## src/rtl/rr_pkg.sv

```systemverilog
// Shared types and helpers for the round-robin requester bank.
package rr_pkg;

  typedef enum logic [1:0] {
    ST_IDLE = 2'd0,
    ST_REQ  = 2'd1,
    ST_OWN  = 2'd2
  } port_state_e;

  localparam int DEF_NUM_PORTS = 4;

  // True when the vector is all-zero or has exactly one bit set.
  function automatic bit onehot0(input logic [31:0] vec);
    return (vec & (vec - 32'd1)) == 32'd0;
  endfunction

endpackage

```

## src/rtl/rr_req_port.sv

```systemverilog
// One requesting client: job queue counter, REQ/OWN FSM and ownership hold counter.
module rr_req_port
  import rr_pkg::*;
#(
  parameter int CNT_W       = 4,
  parameter int HOLD_CYCLES = 3
) (
  input  logic        clk,
  input  logic        reset,
  input  logic        job_valid,
  input  logic        grant_ok,
  output logic        job_ready,
  output logic        request,
  output logic        busy,
  output logic        done,
  output port_state_e state
);

  localparam int HOLD_W = (HOLD_CYCLES > 1) ? $clog2(HOLD_CYCLES) : 1;
  localparam logic [HOLD_W-1:0] HOLD_LOAD = HOLD_W'(HOLD_CYCLES - 1);
  localparam logic [CNT_W-1:0]  CNT_MAX   = '1;

  port_state_e       state_q, state_d;
  logic [CNT_W-1:0]  pending_q, pending_d;
  logic [HOLD_W-1:0] hold_q, hold_d;
  logic              done_q, done_d;
  logic              acc, start;

  assign job_ready = (pending_q != CNT_MAX);
  assign acc       = job_valid & job_ready;
  // An empty idle port starts straight from the accepted job, bypassing the queue.
  assign start     = (state_q == ST_IDLE) & ((pending_q != '0) | acc);

  always_comb begin
    state_d   = state_q;
    hold_d    = hold_q;
    done_d    = 1'b0;
    pending_d = pending_q + {{(CNT_W-1){1'b0}}, acc} - {{(CNT_W-1){1'b0}}, start};
    case (state_q)
      ST_IDLE: begin
        if (start) state_d = ST_REQ;
      end
      ST_REQ: begin
        if (grant_ok) begin
          state_d = ST_OWN;
          hold_d  = HOLD_LOAD;
        end
      end
      ST_OWN: begin
        if (hold_q == '0) begin
          state_d = ST_IDLE;
          done_d  = 1'b1;
        end else begin
          hold_d = hold_q - 1'b1;
        end
      end
      default: state_d = ST_IDLE;
    endcase
  end

  always_ff @(posedge clk) begin
    if (reset) begin
      state_q   <= ST_IDLE;
      pending_q <= '0;
      hold_q    <= '0;
      done_q    <= 1'b0;
    end else begin
      state_q   <= state_d;
      pending_q <= pending_d;
      hold_q    <= hold_d;
      done_q    <= done_d;
    end
  end

  assign request = (state_q == ST_REQ);
  assign busy    = (state_q == ST_OWN);
  assign done    = done_q;
  assign state   = state_q;

endmodule

```

## src/rtl/rr_requester_bank.sv

```systemverilog
// Bank of round-robin requesters with grant qualification and sticky protocol-error flag.
module rr_requester_bank
  import rr_pkg::*;
#(
  parameter int NUM_PORTS   = DEF_NUM_PORTS,
  parameter int CNT_W       = 4,
  parameter int HOLD_CYCLES = 3
) (
  input  logic                 clk,
  input  logic                 reset,
  input  logic [NUM_PORTS-1:0] job_valid_i,
  output logic [NUM_PORTS-1:0] job_ready_o,
  input  logic [NUM_PORTS-1:0] grant_i,
  output logic [NUM_PORTS-1:0] request_o,
  output logic [NUM_PORTS-1:0] busy_o,
  output logic [NUM_PORTS-1:0] done_o,
  output logic                 err_o
);

  port_state_e          port_state [NUM_PORTS];
  logic [NUM_PORTS-1:0] in_req;
  logic [NUM_PORTS-1:0] grant_ok;
  logic                 gvalid;
  logic                 err_q;

  // A malformed grant vector is discarded entirely for that cycle.
  assign gvalid   = onehot0(32'(grant_i));
  assign grant_ok = gvalid ? grant_i : '0;

  for (genvar k = 0; k < NUM_PORTS; k++) begin : g_port
    assign in_req[k] = (port_state[k] == ST_REQ);

    rr_req_port #(
      .CNT_W       (CNT_W),
      .HOLD_CYCLES (HOLD_CYCLES)
    ) u_port (
      .clk       (clk),
      .reset     (reset),
      .job_valid (job_valid_i[k]),
      .grant_ok  (grant_ok[k]),
      .job_ready (job_ready_o[k]),
      .request   (request_o[k]),
      .busy      (busy_o[k]),
      .done      (done_o[k]),
      .state     (port_state[k])
    );
  end

  always_ff @(posedge clk) begin
    if (reset) begin
      err_q <= 1'b0;
    end else if (!gvalid || ((grant_i & ~in_req) != '0)) begin
      err_q <= 1'b1;
    end
  end

  assign err_o = err_q;

endmodule

```

## config.mk

```make
export PLATFORM = asap7
export DESIGN_NAME = rr_requester_bank
export DESIGN_NICKNAME = d
export VERILOG_FILES = /design/src/rtl/rr_pkg.sv /design/src/rtl/rr_req_port.sv /design/src/rtl/rr_requester_bank.sv
export SDC_FILE = /design/constraint.sdc
export NUM_CORES = 1
export LEC_CHECK = 0
export BUFFER_PORTS_ARGS = -buffer_cell BUFx2_ASAP7_75t_R
export CAP_MARGIN = 5
export CORE_MARGIN = 1
export CORE_UTILIZATION = 54
export CORNER = BC
export CTS_BUF_LIST = BUFx8_ASAP7_75t_R
export DETAILED_ROUTE_END_ITERATION = 10
export PLACE_DENSITY = 0.76
export SETUP_SLACK_MARGIN = 40.0
export SLEW_MARGIN = 20
export SYNTH_ARGS = -nofsm -noshare
export SYNTH_HDL_FRONTEND = slang
export SYNTH_SLANG_ARGS = --single-unit
```

## constraint.sdc

```tcl
# times in ps, capacitances in fF
create_clock -name clk -period 180 [get_ports clk]
set_input_delay 9 -clock clk [delete_from_list [all_inputs] [get_ports clk]]
set_output_delay 9 -clock clk [all_outputs]
set_load 5 [all_outputs]
```

==> flow_metrics.tcl, run 1 <==
set metrics [dict create \
    io_pins 27 \
    die_w_um 9.55 \
    startpoint_type "register" \
    n_fill_cell 258 \
    clock_tree.root_cell "BUFx8" \
    drtAntennaViolNets 0 \
    yosysMostFrequentCell "INVx1" \
    cp.depth 7 \
    syn_area_per_cell_um2 0.124 \
    synth_ff_type "DFFHQNx1" \
    cp_data_arrival_time_ps 222 \
    cts_buffers 5 \
    syn_inst 249 \
    core_um2 54.7 \
    clk_latency_ps 36 \
    io_buffers 26 \
    synth_top_area_share_pct 35.0 \
    grt_max_degree 21 \
    design.die.area_um2 91.3 \
    r2r.worst_path.cells 7 \
    seq_area_frac_synth_pct 35.0 \
    yosysUniqueCellTypes 33 \
    leakagePower_nw 31.2 \
    synth.cells.most_frequent "INVx1 (38), DFFHQNx1 (37), AND2x2 (22)" \
    min_period_ps 192 \
    cts_buffer_depth 2 \
    maxSlewHeadroom_pct 86.5 \
    post-route-period-util_pct 107 \
    cts.clk_slew.worst_paths_ps 11 \
    route.detailed.drc 0 \
    slowest_delay_ps 44 \
    vias 2324 \
    drt-total-wl_um 566 \
    fmax_mhz 5200 \
    grt-ovfl-total 0 \
    cts_tree "done" \
    post_drt_wl_per_cell_um 1.53 \
    cp_data_required_time_ps 210 \
    start_util_pct 56.3 \
    synthArstFlopShare_pct 0 \
    grt_pass1_vias 2283 \
    yosysWarnings 1 \
    yosysTopAreaCell "DFFHQNx1" \
    crit_buf_inv 1 \
    rsz0062_at_grt "true" \
    maxSlewViolCount 0 \
    ys_ff_latch 37 \
    finalSetupTns_ps -38.3 \
    area_growth_pct 34.3 \
    status "complete, but fails checks" \
    dr.first_iter.drc_count 20 \
    die_h_um 9.55 \
    drtPass1Iterations 4 \
    syn_area_um2 30.8 \
    num_rows 27 \
    cts.htree.levels 2 \
    hold_class "input pin to register" \
    finalHoldViolCount 0 \
    p_per_area_nw_per_um2 32500 \
    grt_pass1_wl_um 947 \
    drive_above_1_share_pct 53.3 \
    ir_drop_mv 6.62 \
    cp_top_family "simple AND/OR/NAND/NOR gates" \
    drv_cap 0 \
    cp_common_cell "XNOR2x2" \
    violations "negative setup slack" \
    fin_skew_ps 1.50 \
    path_class "register to register" \
    crit_chain "INVx1 -> OR5x1 -> AND3x1 -> FAx1 -> XNOR2x2 -> XNOR2x2 -> AND2x2" \
    synth_nets 263 \
    finalPower_w 0.00135 \
    routabilityCongestion 0.570 \
    cts_sinks 37 \
    critPathCaptureType "register" \
    worst_path_max_delay_cell "DFFHQNx1" \
    whs_ps 3.09 \
    grtUsageTotal_pct 8.17 \
    worstMarginPinSlew_ps 43.1 \
    setup_slack_ps -12.2 \
    antennaDiodeCount 0 \
    hpwl_um 393 \
    via_per_inst 6.26 \
    synthTopCellsByArea "DFFHQNx1 (35%), AND2x2 (6.2%), INVx1 (5.4%)" \
    crit_fanout 4 \
    holdPathStages 3 \
    nets 330 \
    setup_viol 4 \
]
==> metal layers <==
layer | track usage (%) | routed length [um] | vias to the layer above
M6 | 0 | 0 | 0
M7 | 0 | 0 | -
M2 | 15.8 | 207 | 1245
M5 | 2.64 | 19 | 0
M4 | 2.48 | 37 | 24
M1 | - | - | 950
M3 | 18.4 | 302 | 105
==> state kept, by name (all words and copies together) (netlist names) <==
register and count:
err_o 1, g_port.u_port.hold_q 8, g_port.u_port.pending_q 16, g_port.u_port.done 4, g_port.u_port.state 8
==> tightest hold or removal path: cells and delay by family <==
kind / cells / cell delay, ps
buf+inv: 2 / 32
compound gates: 1 / 8
==> what timing repair did <==
| action | CTS | global route |
|---|---|---|
| setup endpoints to repair | 25 | 33 |
| pin swaps | 32 | 18 |
| hold buffers | 3 | 0 |
| gates resized for setup | 69 | 8 |
| hold endpoints to repair | 7 | 0 |
| gates cloned | 0 | 0 |
| setup buffers | 21 | 3 |
==> report_power, final <==
group | internal (W) | total, W | switching, W
Combinational | 0.000397 | 0.000649 | 0.000251
Sequential | 0.000393 | 0.000434 | 0.0000416
Clock | 0.000155 | 0.000263 | 0.000108
==> worst paths after layout <==
kind | from | to | slack (ps)
worst max-delay path | g_port[1].u_port.pending_q[2] | g_port[1].u_port.pending_q[2] | -12
worst min-delay path | reset | g_port[2].u_port.hold_q[1] | 3
worst max register to register | g_port[1].u_port.pending_q[2] | g_port[1].u_port.pending_q[2] | -12
worst min register to register | g_port[2].u_port.hold_q[1] | g_port[2].u_port.done | 45
==> metrics by stage <==
stage / area [um2] / worst slack (ps) / instances / util (%)
3_5_place_dp: 35.5 / -21.8 / 336 / 64.8
3_3_place_gp: 35.5 / -17.5 / 336 / 64.8
5_1_grt: 41.4 / -17.3 / 371 / 75.7
2_1_floorplan: 31.1 / -21.0 / 249 / -
6_report: 41.4 / -12.2 / 371 / 75.7
4_1_cts: 40.8 / -10.8 / 368 / 74.5
==> kinds of logic (layout without fill, tap and decap cells) <==
| kind of cell | count (synthesis) | in the layout | share of synthesized area [%] |
|---|---|---|---|
| XOR/XNOR | 12 | 12 | 6.24 |
| adder cells (fa/ha/maj) | 4 | 4 | 2.65 |
| AO/OA/AOI/OAI | 41 | 41 | 14.9 |
| AND/OR/NAND/NOR | 90 | 90 | 29.1 |
| buffers and inverters | 65 | 133 | 12.2 |
| flip-flops | 37 | 37 | 35.0 |
==> layout make-up <==
class	instances	area (um2)	share of cell area [%]
clock inverters	2	0.117	0.282
well taps	54	1.57	3.80
clock buffers	6	1.05	2.54
inverters	38	1.94	4.68
flip-flops and latches	37	10.8	26.1
repair buffers	87	8.47	20.5
multi-input cells	147	17.4	42.1
==> cell usage in the layout, fill, tap and decap left out, drive strengths merged, types with 5 or more instances in the layout <==
cell type   n
AND2       23
AND3       13
AND4        7
AO21       11
BUF        93
DFFHQN     37
INV        40
NAND2      13
NAND3       5
NOR2        6
OA21       10
OA211       5
OR4        11
OR5         5
XNOR2       9
Power figures use the tool's default switching activity.
==> inputs of run 2 (changes only) <==
Settings changed: ABC_AREA from default to 1, CAP_MARGIN 5 to 0, CORE_UTILIZATION 54 to 55, PLACE_DENSITY 0.76 to 0.77.
==> flow_metrics.tcl, run 2 <==
set metrics [dict create \
    synthTopCellsByArea "DFFHQNx1 (31%), NAND2x1 (9.1%), NOR2x1 (8.6%)" \
    endpoint "g_port[1].u_port.pending_q[2]" \
    synthArstFlopShare_pct 0 \
    p_per_area_nw_per_um2 41100 \
    hold_class "input pin to register" \
    die_w_um 9.94 \
    grt_pass1_vias 2433 \
    syn_inst 308 \
    setup_slack_ps -3.53 \
    cts_sinks 37 \
    synth_ff_type "DFFHQNx1" \
    yosysUniqueCellTypes 19 \
    leakagePower_nw 32.2 \
    drtPass1Iterations 3 \
    cts.htree.levels 2 \
    clock_tree.root_cell "BUFx8" \
    drive_above_1_share_pct 46.0 \
    setup_viol 3 \
    nets 404 \
    design.die.area_um2 98.7 \
    cp_data_required_time_ps 209 \
    grt_pass1_wl_um 984 \
    r2r_start "g_port[1].u_port.pending_q[1]" \
    vias 2515 \
    status "complete, but fails checks" \
    startpoint_type "register" \
    yosysMostFrequentCell "INVx1" \
    start_util_pct 56.1 \
    die_h_um 9.94 \
    drt-total-wl_um 579 \
    ys_ff_latch 37 \
    drtAntennaViolNets 0 \
    path_class "register to register" \
    route.detailed.drc 0 \
    synth_nets 322 \
    wl_m2_um 215 \
    ff2ff_setup_slack_ps -4 \
    crit_fanout 3 \
    finalPower_w 0.00190 \
    fin_skew_ps 1.72 \
    post-route-period-util_pct 102 \
    grt_max_degree 29 \
    cts_buffers 5 \
    min_period_ps 184 \
    layout_commonest_cell "BUFx3" \
    cts_buffer_depth 2 \
    routabilityCongestion 0.532 \
    largest_register_ffs 16 \
    design_area_um2 46.3 \
    dr_wl_m4_um 35 \
    maxSlewViolCount 0 \
    startpoint "g_port[1].u_port.pending_q[1]" \
    ir_drop_mv 8.59 \
    grtUsageTotal_pct 7.69 \
    core_um2 61.7 \
    r2r.worst_path.cells 8 \
    final_cell_mix "BUFx3 (58), INVx1 (50), DFFHQNx1 (32), NOR2x1 (31), NAND2x1 (28)" \
    io_pins 27 \
    syn_area_um2 34.6 \
    seq_area_frac_synth_pct 31.1 \
    io_buffers 26 \
    maxSlewHeadroom_pct 82.2 \
    yosysWarnings 1 \
    yosysTopAreaCell "DFFHQNx1" \
    critPathCaptureType "register" \
    synth_top_area_share_pct 31.1 \
    worstMarginPinSlew_ps 57.1 \
    finalHoldViolCount 0 \
    violations "negative setup slack" \
    n_fill_cell 333 \
    grt-ovfl-total 0 \
    synth.cells.most_frequent "INVx1 (60), DFFHQNx1 (37), NAND2x1 (36)" \
    cts_tree "done" \
    area_growth_pct 33.7 \
    dr.first_iter.drc_count 57 \
    drv_cap 0 \
    post-route-util_pct 75.0 \
    cts.clk_slew.worst_paths_ps 12 \
    syn_area_per_cell_um2 0.112 \
    clk_latency_ps 37 \
    max_flop_register "g_port.u_port.pending_q" \
    hpwl_um 436 \
    post_drt_wl_per_cell_um 1.29 \
    cp_data_arrival_time_ps 212 \
    via_per_inst 5.60 \
    rsz0062_at_grt "true" \
    antennaDiodeCount 0 \
    placed_area_um2 40.9 \
    num_rows 29 \
    fmax_mhz 5450 \
    regToRegEndpoint "g_port[1].u_port.pending_q[2]" \
    dr_wl_m3_um 309 \
]
==> run 2: cell count changes in the layout (fill, tap and decap cells not counted), sizes merged, moves of 9 or more <==
cell,previous run,this run
AOI21,4,14
XNOR2,9,0
NOR2,6,43
NAND2,13,36
INV,40,64
OAI21,0,22
AND3,13,3
==> run 2: metrics by stage <==
stage               setup slack (ps)  instances  TNS, ps  hold WS (ps)
finish                         -3.53        449    -5.95          2.42
CTS                            -2.83        438    -8.63          1.81
detailed placement             -11.5        418    -46.8          40.9
global placement               -7.68        418    -27.2          40.3
floorplan                      -33.2        308     -214          24.6
global route                   -8.38        449    -36.3          2.11
==> run 2: layout make-up <==
class / instances / area (um2) / area share [%]
Clock buffer: 5 / 0.875 / 1.89
Clock inverter: 3 / 0.204 / 0.441
Inverter: 61 / 2.89 / 6.23
Multi-Input combinational cell: 191 / 20.6 / 44.5
Sequential cell: 37 / 10.9 / 23.5
Tap cell: 58 / 1.69 / 3.65
Timing Repair Buffer: 94 / 9.20 / 19.9
==> run 2: cell families (layout without fill, tap and decap cells) <==
| family | Yosys count | after routing | share of synthesized area, % |
|---|---|---|---|
| flip-flops | 37 | 37 | 31.1 |
| AND/OR/NAND/NOR | 126 | 126 | 35.4 |
| adder cells (fa/ha/maj) | 4 | 4 | 2.36 |
| AO/OA/AOI/OAI | 61 | 61 | 19.4 |
| buffers and inverters | 80 | 163 | 11.8 |
==> run 2: worst max-delay path: stages, from the launching register on <==
cell and delay, ps:
DFFHQNx1 48, NOR2x2 12, AOI21x1 11, OAI21x1 16
NOR2x2 13, BUFx6f 15, FAx1 22, AND2x2 21
OA21x2 15
==> run 2: routing by layer <==
layer,vias to the layer above,share of wire [%],track usage (%)
M1,1090,-,-
M2,1324,37,14.9
M3,78,53,17.1
M4,23,6.0,2.32
M5,0,3.1,2.67
M6,0,0,0
M7,-,0,0
==> run 2: how the worst min path moves through the flow <==
stage                          start  cells after the start                          to  slack, ps
after floorplan           grant_i[0]                      3                       err_o         25
after global routing           reset                      3  g_port[0].u_port.hold_q[1]          2
after CTS                      reset                      3  g_port[1].u_port.hold_q[1]          2
after detailed placement       reset                      3  g_port[1].u_port.hold_q[1]         41
after global placement         reset                      3  g_port[1].u_port.hold_q[1]         40
final                          reset                      3  g_port[1].u_port.hold_q[1]          2
==> run 2: repair_timing <==
action	in CTS	in global routing
hold buffers	0	0
gates resized for setup	42	30
setup endpoints to repair	28	37
hold endpoints to repair	0	0
pin swaps	20	22
setup buffers	12	11
==> run 2: power breakdown <==
part / switching [W] / internal (W) / leakage (nW)
Sequential: 0.0000725 / 0.000436 / 6.18
Clock: 0.000118 / 0.000133 / 0.892
Combinational: 0.000547 / 0.000595 / 25.1
==> inputs of run 3 (changes only) <==
Settings changed: RECOVER_POWER from default to 50.
==> flow_metrics.tcl, run 3 (same netlist as run 2, synthesis figures left out) <==
set metrics [dict create \
    status "complete, but fails checks" \
    violations "negative setup slack" \
    dp_worst_setup_slack_ps -11.5 \
    worstMarginPinSlew_ps 57.7 \
    cts.clk_slew.worst_paths_ps 12 \
    max_flop_register "g_port.u_port.pending_q" \
    clock_tree.root_cell "BUFx8" \
    final_cell_mix "INVx1 (55), BUFx3 (55), DFFHQNx1 (32), NOR2x1 (31), NAND2x1 (28)" \
    drtPass1Iterations 3 \
    hpwl_um 436 \
    io_buffers 26 \
    vias 2497 \
    min_period_ps 183 \
    io_pins 27 \
    placed_area_um2 40.9 \
    clk_latency_ps 37 \
    cts.htree.levels 2 \
    cts_hold_buf 0 \
    nets 404 \
    grt_max_degree 29 \
    setup_slack_ps -3.49 \
    grt_pass1_wl_um 984 \
    cts_sinks 37 \
    post_drt_wl_per_cell_um 1.28 \
    finalSetupTns_ps -5.91 \
    grt-ovfl-total 0 \
    design_area_um2 46.0 \
    leakagePower_nw 31.8 \
    area_growth_pct 32.9 \
    hold_class "input pin to register" \
    largest_register_ffs 16 \
    post-route-period-util_pct 102 \
    crit_fanout 3 \
    rsz0062_at_grt "true" \
    setup_viol 3 \
    cp_data_required_time_ps 209 \
    maxSlewHeadroom_pct 82.0 \
    cts_buffers 5 \
    die_w_um 9.94 \
    fmax_mhz 5450 \
    r2r.worst_path.cells 8 \
    fin_skew_ps 1.68 \
    drive_above_1_share_pct 44.8 \
    cts_tree "done" \
    num_rows 29 \
    ir_drop_mv 8.58 \
    path_class "register to register" \
    start_util_pct 56.1 \
    cts_buffer_depth 2 \
    die_h_um 9.94 \
    dr.first_iter.drc_count 54 \
    drtAntennaViolNets 0 \
    cp_data_arrival_time_ps 213 \
    drt-total-wl_um 576 \
    route.detailed.drc 0 \
    grtUsageTotal_pct 7.69 \
    startpoint_type "register" \
    core_um2 61.7 \
    routabilityCongestion 0.532 \
    design.die.area_um2 98.7 \
    drv_cap 0 \
    antennaDiodeCount 0 \
    p_per_area_nw_per_um2 41100 \
    maxSlewViolCount 0 \
    finalHoldViolCount 0 \
    critPathCaptureType "register" \
    grt_pass1_vias 2433 \
    holdPathStages 3 \
    via_per_inst 5.56 \
]
[run 3: cell count changes in the layout (fill, tap and decap cells not counted)]
| cell | delta |
|---|---|
| BUFx2 | +5 |
| INVx1 | +5 |
| INVx2 | -4 |
| BUFx3 | -3 |
| BUFx6f | -2 |
| INVx3 | -1 |
[run 3: where the power goes]
part	switching, W	leakage (nW)	internal, W
combinational	0.000545	24.7	0.000586
sequential	0.0000722	6.18	0.000436
clock	0.000117	0.892	0.000133
[run 3: layout make-up]
| class | count | area [um2] |
|---|---|---|
| Multi-Input combinational cell | 191 | 20.6 |
| Fill cell | 339 | 15.7 |
| Timing Repair Buffer | 94 | 9.01 |
| Tap cell | 58 | 1.69 |
| Clock buffer | 5 | 0.875 |
| Inverter | 61 | 2.80 |
| Clock inverter | 3 | 0.204 |
| Sequential cell | 37 | 10.9 |
[run 3: worst max-delay path, stage by stage (launching register included)]
cell	delay (ps)
DFFHQNx1	48
NOR2x2	12
AOI21x1	11
OAI21x1	16
NOR2x2	13
BUFx6f	15
FAx1	22
AND2x2	21
OA21x2	15
[run 3: timing repair]
item                                    4_1_cts  5_1_grt
resized for setup                            42       30
setup buffers                                12       11
endpoints found under the setup margin       28       37
pin swaps                                    20       22
[run 3: path summary, 6_finish.rpt]
kind	startpoint	to	slack, ps
min	reset	g_port[1].u_port.hold_q[1]	2
min reg2reg	g_port[2].u_port.hold_q[0]	g_port[2].u_port.done	40
max	g_port[1].u_port.pending_q[1]	g_port[1].u_port.pending_q[2]	-3
max reg2reg	g_port[1].u_port.pending_q[1]	g_port[1].u_port.pending_q[2]	-3
[run 3: per-layer routing]
| layer | share of wire, % | vias to the layer above | GRT usage [%] | wire (um) |
|---|---|---|---|---|
| M1 | - | 1090 | - | - |
| M2 | 38 | 1303 | 14.9 | 216 |
| M3 | 53 | 79 | 17.1 | 305 |
| M4 | 6.1 | 25 | 2.32 | 35 |
| M5 | 3.1 | 0 | 2.67 | 18 |
| M6 | 0 | 0 | 0 | 0 |
| M7 | 0 | - | 0 | 0 |
[run 3: per-stage QoR]
| step | utilization [%] | hold WS [ps] | power (W) | cells |
|---|---|---|---|---|
| 2_1_floorplan | - | 24.6 | 0.00122 | 308 |
| 3_3_place_gp | 66.2 | 40.3 | 0.00145 | 418 |
| 3_5_place_dp | 66.2 | 40.9 | 0.00146 | 418 |
| 4_1_cts | 71.9 | 1.81 | 0.00182 | 438 |
| 5_1_grt | 74.6 | 2.11 | 0.00195 | 449 |
| 6_report | 74.6 | 1.89 | 0.00189 | 449 |
